===== src/rtl/alu_stream_ctrl.sv =====
// Streaming command front-end around a WIDTH-bit ALU.
// Single-op and eight-code sweep modes, registered results.
module alu_stream_ctrl #(
  parameter int WIDTH = 4,
  parameter int CNT_W = 8
) (
  input  logic             clk,
  input  logic             rstn,
  input  logic             in_valid,
  output logic             in_ready,
  input  logic             in_sweep,
  input  logic [WIDTH-1:0] in_a,
  input  logic [WIDTH-1:0] in_b,
  input  logic [2:0]       in_f,
  output logic             out_valid,
  input  logic             out_ready,
  output logic [WIDTH-1:0] out_y,
  output logic [2:0]       out_t,
  output logic [2:0]       out_f,
  output logic             out_last,
  output logic [CNT_W-1:0] res_cnt
);

  localparam int SH_W = (WIDTH > 1) ? $clog2(WIDTH) : 1;

  typedef enum logic [1:0] {
    S_IDLE,
    S_EXEC,
    S_OUT
  } state_e;

  state_e           state_q;
  logic [WIDTH-1:0] a_q;
  logic [WIDTH-1:0] b_q;
  logic [2:0]       f_q;
  logic             sweep_q;
  logic             out_valid_q;
  logic [WIDTH-1:0] out_y_q;
  logic [2:0]       out_t_q;
  logic [2:0]       out_f_q;
  logic             out_last_q;
  logic [CNT_W-1:0] res_cnt_q;

  logic [CNT_W-1:0] res_cnt_d;
  logic [2:0]       f_d;
  logic [SH_W-1:0]  shamt;
  logic [WIDTH-1:0] alu_y;
  logic [2:0]       alu_t;

  assign res_cnt_d = res_cnt_q + 1'b1;
  assign f_d       = f_q + 3'd1;
  assign shamt     = b_q[SH_W-1:0];

  // Combinational ALU fed only from the operand registers.
  always_comb begin
    alu_y = '0;
    case (f_q)
      3'b000:  alu_y = a_q - b_q;
      3'b001:  alu_y = a_q + b_q;
      3'b010:  alu_y = a_q & b_q;
      3'b011:  alu_y = a_q | b_q;
      3'b100:  alu_y = a_q ^ b_q;
      3'b101:  alu_y = a_q >> shamt;
      3'b110:  alu_y = a_q << shamt;
      default: alu_y = $unsigned($signed(a_q) >>> shamt);
    endcase
  end

  // Compare flags: unsigned less, signed less, equal.
  always_comb begin
    alu_t    = '0;
    alu_t[2] = a_q < b_q;
    alu_t[1] = $signed(a_q) < $signed(b_q);
    alu_t[0] = a_q == b_q;
  end

  // Command FSM; every output comes straight from a register.
  always_ff @(posedge clk or negedge rstn) begin
    if (!rstn) begin
      state_q     <= S_IDLE;
      a_q         <= '0;
      b_q         <= '0;
      f_q         <= '0;
      sweep_q     <= 1'b0;
      out_valid_q <= 1'b0;
      out_y_q     <= '0;
      out_t_q     <= '0;
      out_f_q     <= '0;
      out_last_q  <= 1'b0;
      res_cnt_q   <= '0;
    end else begin
      case (state_q)
        S_IDLE: begin
          if (in_valid) begin
            a_q     <= in_a;
            b_q     <= in_b;
            sweep_q <= in_sweep;
            f_q     <= in_sweep ? 3'b000 : in_f;
            state_q <= S_EXEC;
          end
        end
        S_EXEC: begin
          out_y_q     <= alu_y;
          out_t_q     <= alu_t;
          out_f_q     <= f_q;
          out_valid_q <= 1'b1;
          out_last_q  <= !sweep_q || (f_q == 3'b111);
          state_q     <= S_OUT;
        end
        S_OUT: begin
          if (out_ready) begin
            out_valid_q <= 1'b0;
            res_cnt_q   <= res_cnt_d;
            if (sweep_q && (f_q != 3'b111)) begin
              f_q     <= f_d;
              state_q <= S_EXEC;
            end else begin
              state_q <= S_IDLE;
            end
          end
        end
        default: state_q <= S_IDLE;
      endcase
    end
  end

  assign in_ready  = (state_q == S_IDLE);
  assign out_valid = out_valid_q;
  assign out_y     = out_y_q;
  assign out_t     = out_t_q;
  assign out_f     = out_f_q;
  assign out_last  = out_last_q;
  assign res_cnt   = res_cnt_q;

endmodule


===== config.mk =====
export PLATFORM = asap7
export DESIGN_NAME = alu_stream_ctrl
export DESIGN_NICKNAME = d
export VERILOG_FILES = /design/src/rtl/alu_stream_ctrl.sv
export SDC_FILE = /design/constraint.sdc
export NUM_CORES = 1
export LEC_CHECK = 0
export ABC_CLOCK_PERIOD_IN_PS = 280
export BUFFER_PORTS_ARGS = -buffer_cell BUFx3_ASAP7_75t_R
export CAP_MARGIN = 20
export CORE_ASPECT_RATIO = 0.7
export CORE_UTILIZATION = 58
export CORNER = BC
export DETAILED_ROUTE_END_ITERATION = 8
export PLACE_DENSITY = 0.82
export SETUP_SLACK_MARGIN = 20.0
export SYNTH_ARGS = -nofsm -noshare
export SYNTH_HDL_FRONTEND = slang
export SYNTH_SLANG_ARGS = --single-unit

===== constraint.sdc =====
# times in ps, capacitances in fF
create_clock -name clk -period 280 [get_ports clk]
set_input_delay 70 -clock clk [delete_from_list [all_inputs] [get_ports clk]]
set_output_delay 70 -clock clk [all_outputs]
set_load 1 [all_outputs]

## Word level (Yosys, flattened, before mapping)

Index checks and enable logic that the tools add are counted.

| operators by class | value |
|---|---|
| add/subtract/negate cells | 4 |
| $mul | 0 |
| div/mod/pow operators | 0 |
| magnitude comparators | 2 |
| equal/unequal tests | 14 |
| shift operators | 3 |
| multiplexer cells | 12 |
| bitwise gates (word level) | 3 |
| reductions and logical operators | 12 |

Operators with widths:

| kind | count |
|---|---|
| case mux 4 bit (7 select lines) | 1 |
| equality test 3 bit (second input constant) | 4 |
| 2-to-1 mux 3 bit | 4 |
| adder 8 x 1 -> 8 bit (second input constant) | 1 |
| < comparator 4 bit | 2 |
| AND reduction 2 bit | 4 |
| equality test 3 x 2 -> 1 bit (second input constant) | 2 |
| inequality test 2 bit (second input constant) | 3 |
| case mux 2 bit (3 select lines) | 1 |
| case mux 3 bit (2 select lines) | 1 |
| adder 4 bit | 1 |
| AND 4 bit | 1 |
| equality test 4 bit | 1 |
| 2-to-1 mux 2 bit | 2 |
| OR 4 bit | 1 |
| AND reduction 4 bit | 1 |
| nonzero test 2 bit | 2 |
| << shifter 4 x 2 -> 4 bit | 1 |
| >> shifter 4 x 2 -> 4 bit | 1 |
| >>> shifter 4 x 2 -> 4 bit | 1 |
| subtractor 4 bit | 1 |
| XOR 4 bit | 1 |
| adder 3 x 1 -> 3 bit (second input constant) | 1 |
| equality test 3 x 1 -> 1 bit (second input constant) | 1 |
| 10 further kinds | 11 |

| storage, ports and cells | value |
|---|---|
| flip-flop bits (word level) | 34 |
| latch bits | 0 |
| bits in writable memories | 0 |
| ROM bits | 0 |
| input bits | 16 |
| output and inout port bits | 21 |
| memories | 0 |

## Depth between registers and ports, before layout

Gate-level depths: netlist of the first run.

| depth | value |
|---|---|
| word-level depth | 5 |
| depth in mapped cells | 10 |

## Least setup slack after synthesis of the first run

OpenSTA, ideal clock, no wires.

| path | value |
|---|---|
| kind | reg2reg |
| start | reg b_q[1] |
| end | reg out_y_q[3] (netlist: out_y[3]) |
| library setup time | 14.7 ps |
| arrival | 235.5 ps |
| slack | 29.7 ps |
| stages on the path, launching flop included | 8 |
| buffers on the path | 0 |
| path through | DFFASRHQNx1 > INVx1 > FAx1 > FAx1 > FAx1 > AND4x1 > OR4x1 > OA31x2 |

| on the way | value |
|---|---|
| longest elaborated chain between the ends | 2 |

Ends and longest elaborated chain:

| what | line | RTL |
|---|---|---|
| start, declared | 34 | `logic [WIDTH-1:0] b_q;` |
| start signal, assigned | 96 | `b_q <= in_b;` |
| adder 4 bit, or another cell as far along | 59 | `3'b001: alu_y = a_q + b_q;` |
| case mux 4 bit (7 select lines) * | 57 | `case (f_q)` |
| end signal, assigned | 103 | `out_y_q <= alu_y;` |
| end, declared | 38 | `logic [WIDTH-1:0] out_y_q;` |

Mark *: on every way between the ends. The rest lies on a longest branch, timed or not.
A chain may end at the register's enable or synchronous reset.

## Worst setup path after layout of the first run

| path | value |
|---|---|
| start | reg b_q[0] |
| end | reg out_y_q[3] (netlist: out_y[3]) |

The elaborated chain is that of the path after synthesis.

==> summary.txt, run 1 <==
Run status
  • Status: complete, no violations

STA
  • Setup-failing EPs final: 0
  • Final worst slack: about 35 ps
  • Min Tclk post-route: 245 ps
  • Worst Hold Margin: 35.4 ps
  • Setup TNS: 0 ps
  • Max Freq: 4080 MHz
  • Slew margin rel.: 0.748
  • Fin. max-slew vios: 0
  • Tcrit/Tclk final: 0.875
  • Slew @ Worst Pin: 80.8 ps
  • Final hold vios: 0
  • Unrepaired setup endpoints after global routing: false
  • Clock Skew: 2.73 ps

Critical path
  • Crit Reg-Reg Startpoint: b_q[0]
  • Worst Path Max Fanout: 5
  • Arr. time, crit path: 270 ps
  • R2R cell count: 8
  • Worst setup path category: register to register
  • CP Data Required Time: roughly 300 ps
  • Startpoint class of the critical path: register
  • Worst R2R End: out_y[3]
  • R2r setup slk: 35 ps
  • Endpoint type of the worst setup path: register

Run
  • MaxCap Viol Count: 0

Routing
  • DRT M2 WL: around 240 um
  • Detailed Route WL: 623 um
  • Vias post-DR: 2450
  • Final ANT Viol Nets: 0
  • 1st-pass router iterations: 3
  • Vias/cell: between 6 and 7
  • DR WL M3: 266 um
  • Iter 0 DRT Violations: 90
  • WL per Instance: 1.76 um
  • M4 Wirelength: 100 um
  • DRC: 0

Clock tree
  • Hold_buf cts: 0
  • Clk sink count: 34
  • CTS HTree Levels: 2
  • Setup Fix Bufs, Post-CTS: 0
  • CTS max path bufs: 2
  • CTS root buffer: BUFx2
  • CTS tree: built
  • Worst-path clk slew: 22 ps
  • Clock latency on the worst-skew pair: 37 ps
  • Total CTS buffers: 5
  • CTS resizes: 0

Floorplan
  • Site Rows: 22
  • Core area: 52.9 sq um
  • Die ar.: approximately 90 sq um
  • Initial Util: 0.614
  • DIE WIDTH: 10.9 um
  • I/O Pins: 37
  • DIE HEIGHT: 8.26 um

Yosys
  • Cells after Synth: 241
  • Average size of a mapped cell: 0.135 sq um
  • Cell area after synthesis: 32.5 sq um
  • Top post-synthesis cells by area: DFFASRHQNx1 (40%), AO21x1 (7.5%), INVx1 (4.7%), XNOR2x2 (4.4%), AND2x2 (4.0%)
  • Most numerous cell in the Yosys netlist: INVx1
  • Main flop type after synthesis: DFFASRHQNx1
  • Async S/R FF share, synth: 1.00
  • Yosys top cell area share: 0.397
  • Post-synth top cells: INVx1 (35), DFFASRHQNx1 (34), AO21x1 (28)
  • Synthesized flop and latch total: 34
  • Largest area contributor in the netlist: DFFASRHQNx1
  • Register area share after synthesis: 0.397
  • Library cells used by synthesis: 38
  • Ys Warns: 1

GRT
  • First-pass GRT wire length: 1020 um
  • Tot GR Track Use: 0.0876
  • GR Overflow Total: 0
  • Number of global-route vias before repair: 2137
  • Largest net degree at the start of global routing: 35

Power and ir drop
  • Total power: 1.37 mW
  • PwrDens: roughly 36000 nW/um^2
  • Max VDD drop: 12500 uV
  • Leakage: between 15 and 20 nW

Min path
  • Worst hold path type: primary input to async pin

Final layout
  • Final nets: 330
  • Fill cell count: 283
  • Share of cells above drive strength 1: 0.332
  • Multi-input gate area: 16.5 sq um
  • Util after Layout: 0.723
  • Synthesis-to-finish area growth: 17.9%
  • # diodes: 0
  • Register area: 12.9 sq um

Placed design
  • Pre-CTS WS: about 40 ps
  • Hpwl dp: 487 um
  • Port Buffer Count: 36
  • Global placer's final weighted congestion: 0.568
==> cells by family (layout without fill, tap and decap cells) <==
| kind of cell | after synthesis | count (layout) | share of synthesized area |
|---|---|---|---|
| AND/OR/NAND/NOR | 71 | 71 | 0.201 |
| AO/OA/AOI/OAI | 64 | 64 | 0.217 |
| buffers and inverters | 54 | 90 | 0.0947 |
| flip-flops | 34 | 34 | 0.397 |
| XOR/XNOR | 11 | 11 | 0.0552 |
| adder cells (fa/ha/maj) | 6 | 6 | 0.0332 |
| other | 1 | 34 | 0.00135 |
==> flip-flops by register name (all words and copies together) (netlist names) <==
signal / flops
a_q: 4
b_q: 4
f_q: 3
out_f: 3
out_last: 1
out_t: 3
out_valid: 1
out_y: 4
res_cnt: 8
state_q: 2
sweep_q: 1
==> cell type report <==
cell class | instances | share of cell area
multi-input combinational | 152 | 0.430
sequential | 34 | 0.337
timing repair buffer | 45 | 0.103
inverter | 38 | 0.0446
tie | 34 | 0.0389
tap | 44 | 0.0335
clock buffer | 7 | 0.0133
==> through the flow <==
| step | instances | area (sq um) |
|---|---|---|
| final | 354 | 38.3 |
| after global routing | 354 | 38.3 |
| after CTS | 354 | 38.3 |
| after detailed placement | 347 | 37.8 |
| after global placement | 347 | 37.8 |
| after floorplan | 274 | 33.9 |
==> per-layer routing <==
| metal | part of all wire | vias to the layer above | GRT usage |
|---|---|---|---|
| M7 | 0 | - | 0 |
| M5 | 0.034 | 0 | 0.0224 |
| M3 | 0.43 | 225 | 0.147 |
| M6 | 0 | 0 | 0 |
| M2 | 0.38 | 1294 | 0.232 |
| M4 | 0.16 | 24 | 0.0313 |
| M1 | - | 907 | - |
==> how the worst max path moves through the flow <==
stage | startpoint | endpoint | slack, ps | cells after the start
4_1_cts | b_q[0] | out_y[3] | 37 | 8
2_1_floorplan | b_q[1] | out_y[3] | 30 | 7
5_1_grt | b_q[0] | out_y[3] | 27 | 8
3_3_place_gp | b_q[0] | out_y[3] | 44 | 8
6_report | b_q[0] | out_y[3] | 35 | 8
3_5_place_dp | b_q[0] | out_y[3] | 40 | 8
==> layout by cell type, fill, tap and decap left out, drive strengths merged <==
cell / Yosys / routed
AND2: 15 / 15
AND3: 4 / 4
AND4: 7 / 7
AND5: 3 / 3
AO21: 28 / 28
AO211: 1 / 1
AO22: 3 / 3
AO221: 1 / 1
AO32: 3 / 3
AOI21: 2 / 2
AOI211: 1 / 1
AOI22: 4 / 4
BUF: 16 / 52
DFFASRHQN: 34 / 34
FA: 4 / 4
INV: 38 / 38
MAJ: 2 / 2
NAND2: 10 / 10
NOR2: 8 / 8
OA21: 8 / 8
OA211: 6 / 6
OA22: 1 / 1
OA31: 1 / 1
OAI21: 4 / 4
OAI22: 1 / 1
OR2: 3 / 3
OR3: 16 / 16
OR4: 3 / 3
OR5: 2 / 2
TIEHI: 1 / 34
XNOR2: 11 / 11
==> worst max-delay path, cell delays in order, from the launching register on <==
cell and delay, ps:
DFFASRHQNx1 45, INVx1 19, AND2x2 21, FAx1 22, FAx1 31, FAx1 38, AND4x1 24, OR4x1 13
OA31x2 19
==> report_power, final <==
part	switching, mW	total (mW)	internal (mW)
logic	0.431	0.881	0.449
clock network	0.0570	0.0902	0.0332
registers	0.0809	0.400	0.319
total	0.569	1.37	0.802
Power figures use the tool's default switching activity.
==> inputs of run 2 (changes only) <==
--- a/config.mk
+++ b/config.mk
@@ -5,6 +5,7 @@
 export SDC_FILE = /design/constraint.sdc
 export NUM_CORES = 1
 export LEC_CHECK = 0
+export ABC_AREA = 1
 export ABC_CLOCK_PERIOD_IN_PS = 280
 export BUFFER_PORTS_ARGS = -buffer_cell BUFx3_ASAP7_75t_R
 export CAP_MARGIN = 20
@@ -14,6 +15,7 @@
 export DETAILED_ROUTE_END_ITERATION = 8
 export PLACE_DENSITY = 0.82
 export SETUP_SLACK_MARGIN = 20.0
+export SLEW_MARGIN = 20
 export SYNTH_ARGS = -nofsm -noshare
 export SYNTH_HDL_FRONTEND = slang
 export SYNTH_SLANG_ARGS = --single-unit
==> run 2 against run 1 <==
Clock power rose by 46%. Critical path depth unchanged. Die area is 6.5% higher. Final cell count grew 12%. Sequential power grew 3%. Sequential share of layout area down 2.5 points. Maximum frequency increased by 2.5%. Clock-buffer cell count grew 1. Synthesized cell count is 15% higher. Power up 4.8%. Setup slack better by 5.9 ps. Largest cell class unchanged. Global-route usage fell by 0.38 points.
==> summary.txt, run 2 <==
STA
  • Setup-failing EPs final: 0 (unchanged)
  • Clock Skew: 3.00 ps (+0.263 ps)
  • Min Tclk post-route: 239 ps (-5.91 ps)
  • Setup TNS: 0 ps (unchanged)
  • Slew margin rel.: 0.746 (-0.00139)
  • Final hold vios: 0 (unchanged)
  • Max Freq: 4180 MHz (+2.5%)
  • Slew @ Worst Pin: 81.2 ps (+0.446 ps)
  • Fin. max-slew vios: 0 (unchanged)
  • Unrepaired setup endpoints after global routing: false
  • Worst Hold Margin: 36.4 ps (+0.979 ps)
  • Tcrit/Tclk final: 0.854 (-0.0211)

Clock tree
  • CTS max path bufs: 2 (unchanged)
  • CTS tree: built
  • Hold_buf cts: 0 (unchanged)
  • Clock latency on the worst-skew pair: 37 ps (about the same)
  • Worst-path clk slew: 24 ps (+2 ps)
  • CTS root buffer: BUFx2
  • Total CTS buffers: 5 (unchanged)
  • Clk sink count: 34 (unchanged)
  • CTS HTree Levels: 2 (unchanged)
  • Setup Fix Bufs, Post-CTS: 0 (unchanged)
  • CTS resizes: 0 (unchanged)

Yosys
  • Async S/R FF share, synth: 1.00 (unchanged)
  • Average size of a mapped cell: 0.127 sq um (-5.8%)
  • Top post-synthesis cells by area: DFFASRHQNx1 (37%), NOR2x1 (10%), AO21x1 (7.5%), NAND2x1 (6.7%), INVx1 (5.6%)
  • Synthesized flop and latch total: 34 (unchanged)
  • Register area share after synthesis: 0.367 (-0.0301)
  • Ys Warns: 1 (unchanged)
  • Most numerous cell in the Yosys netlist: INVx1
  • Library cells used by synthesis: 29 (-24%)
  • Cells after Synth: 277 (+15%)
  • Main flop type after synthesis: DFFASRHQNx1
  • Cell area after synthesis: 35.1 sq um (+8.2%)
  • Post-synth top cells: INVx1 (45), NOR2x1 (42), DFFASRHQNx1 (34)
  • Yosys top cell area share: 0.367 (-0.0301)
  • Largest area contributor in the netlist: DFFASRHQNx1

Critical path
  • Arr. time, crit path: 264 ps (-6 ps)
  • Most used cell, CP: FAx1
  • Crit-path leading delay family: adder cells
  • CP Cell Sequence: FAx1 -> FAx1 -> FAx1 -> AND3x1 -> NOR2x1 -> NAND2x1 -> AOI21x1 -> AOI21x1
  • Startpoint class of the critical path: register
  • Worst setup path category: register to register
  • CP max stage cell: DFFASRHQNx1
  • Worst Path Max Fanout: 6 (+1)
  • Buffers plus inverters on the worst setup path: 0 (-1)
  • CP max stage delay: 67 ps (+22 ps)
  • CP Data Required Time: 305 ps (about the same)
  • Endpoint type of the worst setup path: register

Final layout
  • # diodes: 0 (unchanged)
  • Commonest cells after routing, fill and taps aside: INVx1 (45), NOR2x1 (42), BUFx3 (41), DFFASRHQNx1 (34), TIEHIx1 (34)
  • Max FFs per register: 8 (unchanged)
  • Final nets: 368 (+12%)
  • Util after Layout: 0.721 (-0.00232)
  • Synthesis-to-finish area growth: 17.6%
  • Share of cells above drive strength 1: 0.266 (-0.0658)
  • Final instance area: 41.3 sq um (+8.0%)
  • Commonest non-fill, non-tap cell in the layout: INVx1

Routing
  • DRC: 0 (unchanged)
  • 1st-pass router iterations: 3 (unchanged)
  • Iter 0 DRT Violations: 58 (-36%)
  • Vias/cell: 6.17 (-11%)
  • Vias post-DR: 2436 (-0.57%)
  • Final ANT Viol Nets: 0 (unchanged)
  • Detailed Route WL: 619 um (-0.64%)
  • WL per Instance: 1.57 um (-11%)

Min path
  • Worst hold path type: primary input to async pin

Floorplan
  • DIE HEIGHT: 8.51 um (+3.1%)
  • Die ar.: 96.2 sq um (+6.5%)
  • I/O Pins: 37 (unchanged)
  • Site Rows: 23 (+4.5%)
  • Initial Util: 0.613 (-0.000741)
  • DIE WIDTH: 11.3 um (+3.3%)
  • Core area: 57.3 sq um (+8.3%)

Placed design
  • Hpwl dp: 504 um (+3.4%)
  • Post-DP Area: 40.4 sq um (+7.1%)
  • Global placer's final weighted congestion: 0.576 (+1.5%)
  • Port Buffer Count: 36 (unchanged)

Power and ir drop
  • Leakage: 21.5 nW (+9.8%)
  • PwrDens: 34800 nW/um^2 (-2.9%)
  • Combinational share of power: 0.621 (-0.021)
  • Switching power: 0.657 mW (+16%)
  • Clk network pwr share: 0.092 (+0.026)
  • Sw frac: 0.457 (+0.0423)
  • Max VDD drop: 13400 uV (+7.5%)
  • Sequential cell fraction of total power: 0.287 (-0.005)
  • Total power: 1.44 mW (+4.8%)
  • P_int: 0.780 mW (-2.8%)

GRT
  • Tot GR Track Use: 0.0838 (-0.00378)
  • First-pass GRT wire length: 999 um (-2.3%)
  • Number of global-route vias before repair: 2219 (+3.8%)
  • GR Overflow Total: 0 (unchanged)
  • Largest net degree at the start of global routing: 35 (unchanged)

Run status
  • Status: complete, no violations

Run
  • MaxCap Viol Count: 0 (unchanged)
run 2: cell count changes after synthesis, moves of 8 or more:
cell | before | now
NOR2x1 | 8 | 42
OR3x1 | 15 | 0
XNOR2x2 | 9 | 0
NAND2x1 | 10 | 27
XOR2x2 | 0 | 8
BUFx2 | 12 | 3
INVx1 | 35 | 45
run 2: worst register-to-register path, stage by stage, from the launching register on:
cell and delay [ps]:
DFFASRHQNx1 67, FAx1 39, FAx1 28, FAx1 33, AND3x1 22, NOR2x1 9, NAND2x1 12, AOI21x1 8
AOI21x1 10
run 2: per-stage QoR:
step	worst slack, ps	instances
floorplan	43.8	310
global placement	51.1	387
detailed placement	45.5	387
CTS	42.0	395
global route	32.2	395
finish	40.8	395
run 2: final cells by class:
type / instances / area [sq um]
well taps: 46 / 1.34
clock buffers: 8 / 0.889
tie cells: 34 / 1.49
fillers: 344 / 16.0
flip-flops and latches: 34 / 12.9
repair buffers: 41 / 3.59
multi-input cells: 182 / 18.9
inverters: 50 / 2.29
run 2: power by group through the flow:
stage                     sequential (mW)  clock [mW]  combinational, mW
after floorplan                     0.390           0              0.779
after global placement              0.416           0              0.882
after detailed placement            0.418           0              0.890
after CTS                           0.412       0.134              0.893
after global routing                0.417       0.139              0.933
final                               0.412       0.132              0.893
run 2: cell families after synthesis:
| family | after synthesis | share of synthesized area |
|---|---|---|
| AO/OA/AOI/OAI | 65 | 0.190 |
| XOR/XNOR | 8 | 0.0365 |
| adder cells (fa/ha/maj) | 4 | 0.0232 |
| buffers and inverters | 60 | 0.0954 |
| flip-flops | 34 | 0.367 |
| other | 1 | 0.00124 |
| AND/OR/NAND/NOR | 105 | 0.287 |
run 2: path summary, 6_finish.rpt:
kind | cells past startpoint | from | end | slack (ps)
max in group asynchronous | 1 | rstn | out_valid | 221
worst min-delay path | 1 | rstn | out_y[0] | 36
worst min register to register | 1 | out_t[2] | out_t[2] | 40
worst max register to register | 8 | a_q[1] | out_y[3] | 41
min in group clk | 1 | out_t[2] | out_t[2] | 40
worst max-delay path | 8 | a_q[1] | out_y[3] | 41
run 2: per-layer routing:
layer	wire length, um	part of all wire	up-vias	track usage
M1	-	-	955	-
M2	247	0.40	1293	0.210
M3	268	0.43	166	0.153
M4	83	0.13	22	0.0304
M5	19	0.031	0	0.0190
M6	0	0	0	0
M7	0	0	-	0
==> inputs of run 3 (changes only) <==
--- a/config.mk
+++ b/config.mk
@@ -14,6 +14,7 @@
 export CORNER = BC
 export DETAILED_ROUTE_END_ITERATION = 8
 export PLACE_DENSITY = 0.82
+export REMOVE_ABC_BUFFERS = 1
 export SETUP_SLACK_MARGIN = 20.0
 export SLEW_MARGIN = 20
 export SYNTH_ARGS = -nofsm -noshare
==> run 3 against run 2 <==
Sequential share of layout area is essentially flat. Final area shrank 0.11%. Final cell count is the same. Power is essentially flat. Sequential power is essentially flat. Worst hold slack lost 0.64 ps. Critical path depth is the same. Die area is the same. Wire length grew 3.2%. Combinational power is essentially flat. First-iteration DRC count shrank 40%. Clock power is essentially flat. Critical path type unchanged. Largest cell class unchanged. Largest power group unchanged.
==> summary.txt, run 3 (synthesis results as in run 2) <==
Power and ir drop
  • Max VDD drop: 12900 uV (-4.3%)
  • Leakage: 21.5 nW (-0.15%)
  • PwrDens: 34800 nW/um^2 (about the same)

Clock tree
  • Hold_buf cts: 0 (unchanged)
  • CTS HTree Levels: 2 (unchanged)
  • CTS root buffer: BUFx2
  • Total CTS buffers: 5 (unchanged)
  • CTS tree: built
  • CTS max path bufs: 2 (unchanged)
  • Setup Fix Bufs, Post-CTS: 0 (unchanged)
  • Clock latency on the worst-skew pair: 38 ps (about the same)
  • Clk sink count: 34 (unchanged)
  • Worst-path clk slew: 23 ps (about the same)
  • CTS resizes: 0 (unchanged)

Critical path
  • Arr. time, crit path: 264 ps (about the same)
  • CP max stage cell: DFFASRHQNx1
  • CP Cell Sequence: FAx1 -> FAx1 -> FAx1 -> AND3x1 -> NOR2x1 -> NAND2x1 -> AOI21x1 -> AOI21x1
  • Worst setup path category: register to register
  • CP max stage delay: 68 ps (about the same)
  • Endpoint type of the worst setup path: register
  • CP Data Required Time: 305 ps (about the same)
  • Startpoint class of the critical path: register
  • Most used cell, CP: FAx1
  • R2r setup slk: 41 ps (about the same)
  • Worst Path Max Fanout: 6 (unchanged)

STA
  • Slew margin rel.: 0.736 (-0.0103)
  • Final worst slack: 40.6 ps (-0.237 ps)
  • Setup-failing EPs final: 0 (unchanged)
  • Tcrit/Tclk final: 0.855 (about the same)
  • Fin. max-slew vios: 0 (unchanged)
  • Unrepaired setup endpoints after global routing: false
  • Setup TNS: 0 ps (unchanged)
  • Max Freq: 4180 MHz (about the same)
  • Final hold vios: 0 (unchanged)
  • Min Tclk post-route: 239 ps (+0.237 ps)
  • Slew @ Worst Pin: 84.5 ps (+3.28 ps)
  • Clock Skew: 3.02 ps (+0.0264 ps)

Routing
  • Detailed Route WL: 639 um (+3.2%)
  • 1st-pass router iterations: 3 (unchanged)
  • Vias post-DR: 2413 (-0.94%)
  • Final ANT Viol Nets: 0 (unchanged)
  • Iter 0 DRT Violations: 35 (-40%)
  • Vias/cell: 6.11 (-0.94%)
  • WL per Instance: 1.62 um (+3.2%)
  • DRC: 0 (unchanged)

Floorplan
  • Site Rows: 23 (unchanged)
  • DIE HEIGHT: 8.51 um (unchanged)
  • I/O Pins: 37 (unchanged)
  • Initial Util: 0.613 (unchanged)
  • Core area: 57.3 sq um (unchanged)
  • DIE WIDTH: 11.3 um (unchanged)
  • Die ar.: 96.2 sq um (unchanged)

Final layout
  • Commonest cells after routing, fill and taps aside: INVx1 (45), NOR2x1 (42), BUFx3 (41), DFFASRHQNx1 (34), TIEHIx1 (34)
  • Max FFs per register: 8 (unchanged)
  • # diodes: 0 (unchanged)
  • Util after Layout: 0.720 (-0.000763)
  • Register area: 12.9 sq um (unchanged)
  • Commonest non-fill, non-tap cell in the layout: INVx1
  • Fill cell count: 345 (+0.29%)
  • Multi-input gate area: 18.9 sq um (unchanged)
  • Final nets: 368 (unchanged)
  • Share of cells above drive strength 1: 0.266 (unchanged)
  • Synthesis-to-finish area growth: 17.5%

Placed design
  • Global placer's final weighted congestion: 0.580 (+0.71%)
  • Hpwl dp: 517 um (+2.5%)
  • Pre-CTS WS: 47.1 ps (+1.58 ps)
  • Port Buffer Count: 36 (unchanged)

Run
  • MaxCap Viol Count: 0 (unchanged)

GRT
  • Largest net degree at the start of global routing: 35 (unchanged)
  • First-pass GRT wire length: 1050 um (+5.1%)
  • GR Overflow Total: 0 (unchanged)
  • Tot GR Track Use: 0.0884 (+0.00459)
  • Number of global-route vias before repair: 2213 (-0.27%)

Run status
  • Status: complete, no violations

Min path
  • Worst hold path type: primary input to async pin
[run 3: metrics by stage]
| stage | instances | power [mW] | cell area (sq um) | hold WS [ps] |
|---|---|---|---|---|
| after CTS | 395 | 1.44 | 41.3 | 38.7 |
| after floorplan | 300 | 1.13 | 35.5 | 37.9 |
| after detailed placement | 387 | 1.31 | 40.4 | 39.4 |
| after global placement | 387 | 1.30 | 40.4 | 39.4 |
| after global routing | 395 | 1.49 | 41.3 | 34.8 |
| final | 395 | 1.44 | 41.3 | 35.7 |
[run 3: worst paths after layout]
check | end | depth (start not counted) | start
min in group clk | out_t[2] | 1 | out_t[2]
setup / recovery | out_y[3] | 8 | a_q[1]
setup reg to reg | out_y[3] | 8 | a_q[1]
hold / removal | res_cnt[7] | 1 | rstn
hold reg to reg | out_t[2] | 1 | out_t[2]
max in group asynchronous | b_q[1] | 1 | rstn
[run 3: layer usage]
layer	global-route usage	part of all wire	routed length [um]	vias up
M3	0.159	0.44	283	140
M6	0	0	0	0
M1	-	-	-	955
M7	0	0	0	-
M5	0.0204	0.033	21	0
M2	0.227	0.41	262	1297
M4	0.0274	0.11	72	21
[run 3: worst max-delay path: cells and delay by family, from the launching register on]
family	cells	cell delay, ps
adders and majority gates	3	98
AOI/OAI and AO/OA	2	17
DFF	1	68
and+or+nand+nor	3	42
[run 3: where the power goes]
group          total (mW)  internal, mW  switching [mW]
Combinational       0.895         0.400           0.494
Sequential          0.413         0.307           0.105
Clock               0.129        0.0685          0.0609
Total                1.44         0.776           0.660
[run 3: final cells by class]
class | instances | area share
timing repair buffer | 41 | 0.0869
multi-input combinational | 182 | 0.457
inverter | 50 | 0.0554
tie | 34 | 0.0360
sequential | 34 | 0.312
tap | 46 | 0.0325
clock buffer | 8 | 0.0205
